### src/rtl/link_register_pkg.sv
// Shared types for the link register: data-op encoding and the strobe
// priority decoder (clear > load > increment > decrement > shl > shr).
package link_register_pkg;

  typedef enum logic [2:0] {
    OP_HOLD  = 3'd0,
    OP_CLEAR = 3'd1,
    OP_LOAD  = 3'd2,
    OP_INC   = 3'd3,
    OP_DEC   = 3'd4,
    OP_SHL   = 3'd5,
    OP_SHR   = 3'd6
  } link_op_e;

  // Pick exactly one data op from the strobes, highest priority first.
  function automatic link_op_e decode_op(
    input logic clr,
    input logic ld,
    input logic inc,
    input logic dec,
    input logic shl,
    input logic shr
  );
    if (clr)      return OP_CLEAR;
    else if (ld)  return OP_LOAD;
    else if (inc) return OP_INC;
    else if (dec) return OP_DEC;
    else if (shl) return OP_SHL;
    else if (shr) return OP_SHR;
    else          return OP_HOLD;
  endfunction

endpackage

### src/rtl/link_register_incrementer.sv
// Ripple-carry +1 incrementer. c_out is the carry out of the top bit,
// i.e. set only when the operand is all ones.
module link_register_incrementer #(
  parameter int BITS = 16
) (
  input  logic [BITS-1:0] operand,
  output logic [BITS-1:0] sum,
  output logic            c_out
);

  logic [BITS:0] carry;

  assign carry[0] = 1'b1;

  for (genvar i = 0; i < BITS; i++) begin : g_ripple
    assign sum[i]       = operand[i] ^ carry[i];
    assign carry[i + 1] = operand[i] & carry[i];
  end

  assign c_out = carry[BITS];

endmodule

### src/rtl/link_register.sv
// Accumulator-class register with a 1-bit link (E) flip-flop.
// Optional feature macro: LINK_REGISTER_SHIFT_EN enables circulate
// left/right through the link; without it the shift strobes are ignored
// and no shift datapath is built.
module link_register
  import link_register_pkg::*;
#(
  parameter int              BITS        = 16,
  parameter logic [BITS-1:0] RESET_VALUE = '0
) (
  input  logic            clock,
  input  logic            reset,
  output logic [BITS-1:0] data_out,
  output logic            link_out,
  output logic            zero_out,
  input  logic [BITS-1:0] data_in,
  input  logic            clear_in,
  input  logic            load_in,
  input  logic            increment_in,
  input  logic            decrement_in,
  input  logic            shift_left_in,
  input  logic            shift_right_in,
  input  logic            clear_link_in,
  input  logic            complement_link_in
);

  link_op_e        op;
  logic [BITS-1:0] inc_sum;
  logic            inc_carry;
  logic [BITS-1:0] dec_sum_n;
  logic            dec_borrow;
  logic [BITS-1:0] data_next;
  logic            link_next;
  logic            writes_link;

  assign op = decode_op(clear_in, load_in, increment_in, decrement_in,
                        shift_left_in, shift_right_in);

  // data + 1, carry out on wrap from all ones.
  link_register_incrementer #(.BITS(BITS)) u_inc (
    .operand (data_out),
    .sum     (inc_sum),
    .c_out   (inc_carry)
  );

  // ~(~data + 1) == data - 1; the carry fires only when data == 0 (borrow).
  link_register_incrementer #(.BITS(BITS)) u_dec (
    .operand (~data_out),
    .sum     (dec_sum_n),
    .c_out   (dec_borrow)
  );

  // Next-state mux: data op first, then link ops if the data op left link alone.
  always_comb begin
    data_next   = data_out;
    link_next   = link_out;
    writes_link = 1'b0;
    case (op)
      OP_CLEAR: data_next = '0;
      OP_LOAD:  data_next = data_in;
      OP_INC: begin
        data_next   = inc_sum;
        link_next   = inc_carry;
        writes_link = 1'b1;
      end
      OP_DEC: begin
        data_next   = ~dec_sum_n;
        link_next   = dec_borrow;
        writes_link = 1'b1;
      end
`ifdef LINK_REGISTER_SHIFT_EN
      OP_SHL: begin
        data_next   = {data_out[BITS-2:0], link_out};
        link_next   = data_out[BITS-1];
        writes_link = 1'b1;
      end
      OP_SHR: begin
        data_next   = {link_out, data_out[BITS-1:1]};
        link_next   = data_out[0];
        writes_link = 1'b1;
      end
`endif
      default: ;
    endcase
    if (!writes_link) begin
      if (clear_link_in)           link_next = 1'b0;
      else if (complement_link_in) link_next = ~link_out;
    end
  end

  // Register state; reset takes effect immediately, independent of the clock.
  always_ff @(posedge clock or posedge reset) begin
    if (reset) begin
      data_out <= RESET_VALUE;
      link_out <= 1'b0;
    end else begin
      data_out <= data_next;
      link_out <= link_next;
    end
  end

  assign zero_out = (data_out == '0);

endmodule

### config.mk
export PLATFORM = asap7
export DESIGN_NAME = link_register
export DESIGN_NICKNAME = d
export VERILOG_FILES = /design/src/rtl/link_register_pkg.sv /design/src/rtl/link_register_incrementer.sv /design/src/rtl/link_register.sv
export SDC_FILE = /design/constraint.sdc
export NUM_CORES = 1
export LEC_CHECK = 0
export BUFFER_PORTS_ARGS = -buffer_cell BUFx2_ASAP7_75t_R
export CORE_MARGIN = 1
export CORE_UTILIZATION = 55
export CORNER = BC
export DETAILED_ROUTE_END_ITERATION = 12
export PLACE_DENSITY = 0.92
export SYNTH_ARGS = -nofsm -noshare
export SYNTH_HDL_FRONTEND = slang
export SYNTH_SLANG_ARGS = --single-unit
### constraint.sdc
# times in ps, capacitances in fF
create_clock -name clock -period 270 [get_ports clock]
set_input_delay 54 -clock clock [delete_from_list [all_inputs] [get_ports clock]]
set_output_delay 54 -clock clock [all_outputs]
set_load 1 [all_outputs]
==> out/metrics.csv, run 1 <==
metric;value;unit
drv_cap;0;
ys_types;36;
postCtsSetupBuffers;0;
cts_max_level;1;
period_share;0.942;
synth_top_flop_cell;DFFASRHQNx1;
multi_input_area;16.9;sq um
avgRoutedWirePerCell;1.90;um
cts_buffers;3;
cts_tree;done;
diodes;0;
die_w;8.88;um
synth.most_common_cell;INVx1;
n_fill_cell;255;
coreArea;46.3;sq um
drt_iter0_drc;63;
finalSetupViolations;0;
powerDensity;8550;mW/mm^2
fp.dieH;8.88;um
p_int;0.000157;W
start_util;0.563;
setup-tns-final;0;ps
regArea;6.44;sq um
area_growth;17.7;%
fmaxAchievable;3930;MHz
startpoint_type;flip-flop;
via_per_inst;7.18;
rows;25;
yosysWarnings;1;
wl_m4;71;um
p_clk_frac;0.193;
clk_pin_slew;23;ps
grt_pass1_vias;2071;
p_seq_frac;0.324;
wl_m2;193;um
critPathMaxFanout;6;
wl;587;um
hold_path.class;in2reg;
place.port_buffers;41;
cp.required;216;ps
hold_viol_final;0;
avgSynthCellArea;0.125;sq um
synth_seq_cells;17;
min_period;254;ps
synthTopCellsByCount;INVx1 (24), DFFASRHQNx1 (17), AO21x1 (15);
slew_viol_final;0;
ctsResizeCount;0;
grt_use_total;0.0941;
place_congestion;0.515;
fin_util;0.663;
syn_inst;208;
hold_buffers;0;
ys_seq_area_frac;0.247;
p_leak;16.5;nW
switching_share;0.400;
skew;2.90;ps
vdd_ir_drop_max;0.00235;V
die_area;78.9;sq um
max_slew_margin;0.656;
arrival;200;ps
io-pin-count;44;
power.total;0.000263;W
tightest_slew;110;ps
drive_gt1_frac;0.394;
hold_ws;34.7;ps
pre_cts_ws;36.1;ps
rsz0062_at_grt;false;
synth_async_sr_flop_share;1.00;
drc_errors;0;
overflow;0;
drt-pass1-iter-count;3;
p_switching;0.000105;W
synth.top_cell.area_share;0.247;
cts.sinks;17;
synthesis.area;26.1;sq um
outcome;complete, no violations;
wl_m3;296;um
pwr-share-comb;0.484;
critPathCaptureType;primary output;
ys_top_cells_by_area;DFFASRHQNx1 (25%), AO21x1 (5.0%), OA31x2 (5.0%);
hpwlAfterDp;454;um
num_vias;2218;
grt_pass1_wl;940;um
final_antenna_net_count;0;
grt_start_max_net_pins;18;
worst_slack;15.6;ps
yosysTopAreaCell;DFFASRHQNx1;
cts_buffer_depth;2;
root_buffer;BUFx2;
worstSetupPathType;reg2out;
num-nets-final;286;
clock_latency;34;ps
[critical path, cell delays in order, from the launching register on]
cell and delay [ps]:
DFFASRHQNx1 54, AND5x1 44, AND3x1 24, AND5x2 30, BUFx2 15
[registers in the layout, indices dropped and copies added (netlist names)]
name      flops
link_out      1
data_out     16
[final timing paths]
path / startpoint / end / slack, ps / depth (start not counted)
setup / recovery: data_out[3] / zero_out / 16 / 4
hold / removal: data_in[11] / data_out[11] / 35 / 3
setup reg to reg: data_out[3] / link_out / 48 / 5
hold reg to reg: data_out[4] / data_out[4] / 57 / 2
max in group asynchronous: reset / data_out[6] / 206 / 2
min in group asynchronous: reset / data_out[0] / 43 / 2
[cell usage in the layout (no fill, tap or decap), types with 8 or more instances in the layout]
master,netlist,routed
AND2x2,10,10
AND3x1,8,8
AND4x1,8,8
AO21x1,15,15
AOI21x1,8,8
BUFx2,14,45
BUFx3,2,9
DFFASRHQNx1,17,17
INVx1,24,24
OA21x2,12,12
OR3x1,14,14
TIEHIx1,1,17
[final cells by class]
cell class,count,share of cell area
flip-flops and latches,17,0.210
multi-input cells,147,0.552
repair buffers,50,0.123
tie cells,17,0.0242
clock buffers,4,0.00950
well taps,50,0.0475
inverters,24,0.0342
[layer usage]
metal | part of all wire | vias to the layer above | track usage
M6 | 0 | 0 | 0
M3 | 0.50 | 151 | 0.196
M5 | 0.043 | 0 | 0.0360
M1 | - | 848 | -
M2 | 0.33 | 1194 | 0.201
M7 | 0 | - | 0
M4 | 0.12 | 25 | 0.0227
[through the flow]
step                      std cells  area (sq um)
after floorplan                 224          26.8
after global placement          304          30.3
after detailed placement        304          30.3
after CTS                       308          30.6
after global routing            309          30.7
final                           309          30.7
[power by group through the flow]
stage / clock network, W / registers [W] / logic [W]
after CTS: 0.0000511 / 0.0000855 / 0.000125
after floorplan: 0 / 0.0000813 / 0.000108
after detailed placement: 0 / 0.0000875 / 0.000125
final: 0.0000505 / 0.0000850 / 0.000127
after global placement: 0 / 0.0000873 / 0.000123
after global routing: 0.0000536 / 0.0000857 / 0.000132
[logic make-up after synthesis]
| group | Yosys count | share of synthesized area |
|---|---|---|
| compound gates | 70 | 0.339 |
| xor+xnor | 7 | 0.0436 |
| buf+inv | 43 | 0.102 |
| flops | 17 | 0.247 |
| other cells | 1 | 0.00168 |
| simple gates | 70 | 0.266 |
No activity file was read; power rests on OpenSTA's default activity.
==> run 2, diff against run 1 <==
--- a/config.mk
+++ b/config.mk
@@ -7,10 +7,10 @@
 export LEC_CHECK = 0
 export BUFFER_PORTS_ARGS = -buffer_cell BUFx2_ASAP7_75t_R
 export CORE_MARGIN = 1
-export CORE_UTILIZATION = 55
+export CORE_UTILIZATION = 50
 export CORNER = BC
 export DETAILED_ROUTE_END_ITERATION = 12
-export PLACE_DENSITY = 0.92
+export PLACE_DENSITY = 0.86
 export SYNTH_ARGS = -nofsm -noshare
 export SYNTH_HDL_FRONTEND = slang
 export SYNTH_SLANG_ARGS = --single-unit
==> run 2 against run 1 <==
Compared with the run above: cell area increased by 0.19%; final cell count increased by 0.65%; utilization decreased by 5.3 points; flip-flop and latch count unchanged; wire length decreased by 1.5%; clock power increased by 3%; via count increased by 4.0%.
==> out/metrics.csv, run 2 (synthesis gave the netlist of run 1 again) <==
metric;value;unit;change
outcome;complete, no violations;;
die_area;85.0;sq um;+7.7%
finalSetupViolations;0;;unchanged
wl_m2;195;um;+1.0%
slew_viol_final;0;;unchanged
period_share;0.981;;+0.0391
pwr-share-comb;0.476;;-0.008
r2r_slack;36;ps;-11 ps
rows;26;;+4.0%
via_per_inst;7.42;;+3.3%
use_m4;0.0228;;+0.0000973
cts_buffers;3;;unchanged
critPathCaptureType;primary output;;
final_antenna_net_count;0;;unchanged
hold_path.class;in2reg;;
cts.sinks;17;;unchanged
grt_pass1_vias;2043;;-1.4%
io-pin-count;44;;unchanged
drive_gt1_frac;0.394;;unchanged
tightest_slew;106;ps;-4.31 ps
largest-register;data_out;;
p_seq_frac;0.327;;+0.003
die_w;9.22;um;+3.8%
cts_max_level;1;;unchanged
switching_share;0.402;;+0.00211
skew;2.32;ps;-0.577 ps
grt_start_max_net_pins;18;;unchanged
holdPathStages;3;;unchanged
overflow;0;;unchanged
num-nets-final;286;;unchanged
cts_buffer_depth;2;;unchanged
grt.busiest_layer;M3;;
n_fill_cell;290;;+14%
cp.required;216;ps;about the same
p_int;0.000157;W;about the same
grt_use_total;0.0842;;-0.00986
fp.dieH;9.22;um;+3.8%
arrival;211;ps;+11 ps
grtUsagem3;0.177;;-0.0185
hold_viol_final;0;;unchanged
hpwlAfterDp;442;um;-2.8%
grt_pass1_wl;939;um;-0.11%
avgRoutedWirePerCell;1.86;um;-2.2%
startpoint_type;flip-flop;;
powerDensity;8570;mW/mm^2;+0.13%
min_period;265;ps;+10.6 ps
grt.m2_usage;0.177;;-0.0242
p_leak;16.5;nW;about the same
p_clk_frac;0.197;;+0.004
clk_pin_slew;23;ps;about the same
wl;578;um;-1.5%
root_buffer;BUFx2;;
drv_cap;0;;unchanged
reg_top3;data_out (16), link_out (1);;
fmaxAchievable;3770;MHz;-4.0%
critPathMaxFanout;8;;+2
area_growth;18.0;%;
place_congestion;0.532;;+3.3%
start_util;0.517;;-0.0461
rsz0062_at_grt;false;;
place.port_buffers;41;;unchanged
reg2regPathDepth;5;;unchanged
coreArea;50.4;sq um;+8.9%
vdd_ir_drop_max;0.00210;V;-11%
max_slew_margin;0.669;;+0.0135
largest_reg_flops;16;;unchanged
p_switching;0.000106;W;+0.85%
wl_m3;287;um;-3.0%
wl_m4;72;um;+1.4%
ctsResizeCount;0;;unchanged
drt_iter0_drc;49;;-22%
diodes;0;;unchanged
num_vias;2307;;+4.0%
setup-tns-final;0;ps;unchanged
final_common_cell;BUFx2;;
final_cell_mix;BUFx2 (45), INVx1 (24), DFFASRHQNx1 (17), TIEHIx1 (17), AO21x1 (15);;
clock_latency;34;ps;about the same
fin_util;0.610;;-0.0531
drt-pass1-iter-count;3;;unchanged
cts_tree;done;;
drc_errors;0;;unchanged
worstSetupPathType;reg2out;;
-- run 2: cell counts in the layout (fill, tap and decap cells not counted) --
No cell type changed its count.
-- run 2: layer usage --
metal / up-vias / part of all wire
M3: 192 / 0.50
M7: - / 0
M6: 0 / 0
M1: 849 / -
M2: 1239 / 0.34
M5: 0 / 0.038
M4: 27 / 0.12
-- run 2: what timing repair did --
| item | 4_1_cts | 5_1_grt |
|---|---|---|
| setup buffers | 0 | 2 |
| hold buffers | 0 | 0 |
| setup endpoints to repair | 0 | 1 |
-- run 2: area by class of cell --
class,count,area [sq um],area share
Clock buffer,4,0.292,0.00948
Inverter,24,1.05,0.0341
Multi-Input combinational cell,147,16.9,0.550
Sequential cell,17,6.44,0.210
Tap cell,52,1.52,0.0493
Tie cell,17,0.744,0.0242
Timing Repair Buffer,50,3.78,0.123
-- run 2: worst paths after layout --
kind | start | endpoint
worst min-delay path | data_in[11] | data_out[11]
min in group asynchronous | reset | data_out[4]
worst max register to register | data_out[2] | link_out
worst max-delay path | data_out[2] | zero_out
max in group asynchronous | reset | data_out[7]
worst min register to register | data_out[4] | data_out[4]
-- run 2: stage by stage --
| step | setup WS, ps | area [sq um] | power, W | instances | hold WS, ps |
|---|---|---|---|---|---|
| 6_report | 5.03 | 30.7 | 0.000263 | 311 | 34.7 |
| 5_1_grt | 1.62 | 30.7 | 0.000272 | 311 | 34.3 |
| 4_1_cts | 2.75 | 30.6 | 0.000261 | 309 | 34.5 |
| 3_5_place_dp | 36.1 | 30.3 | 0.000211 | 305 | 56.5 |
| 3_3_place_gp | 37.4 | 30.3 | 0.000210 | 305 | 55.6 |
| 2_1_floorplan | 54.0 | 26.8 | 0.000189 | 224 | 49.1 |
-- run 2: power by group through the flow --
stage,combinational (W),sequential [W],clock (W)
global route,0.000131,0.0000867,0.0000542
detailed placement,0.000123,0.0000885,0
floorplan,0.000108,0.0000813,0
global placement,0.000122,0.0000882,0
finish,0.000125,0.0000861,0.0000518
CTS,0.000123,0.0000865,0.0000517
-- run 2: critical path, cell delays in order, from the launching register on --
cell	delay [ps]
DFFASRHQNx1	62
AND5x1	45
AND3x1	25
AND5x2	30
BUFx2	15
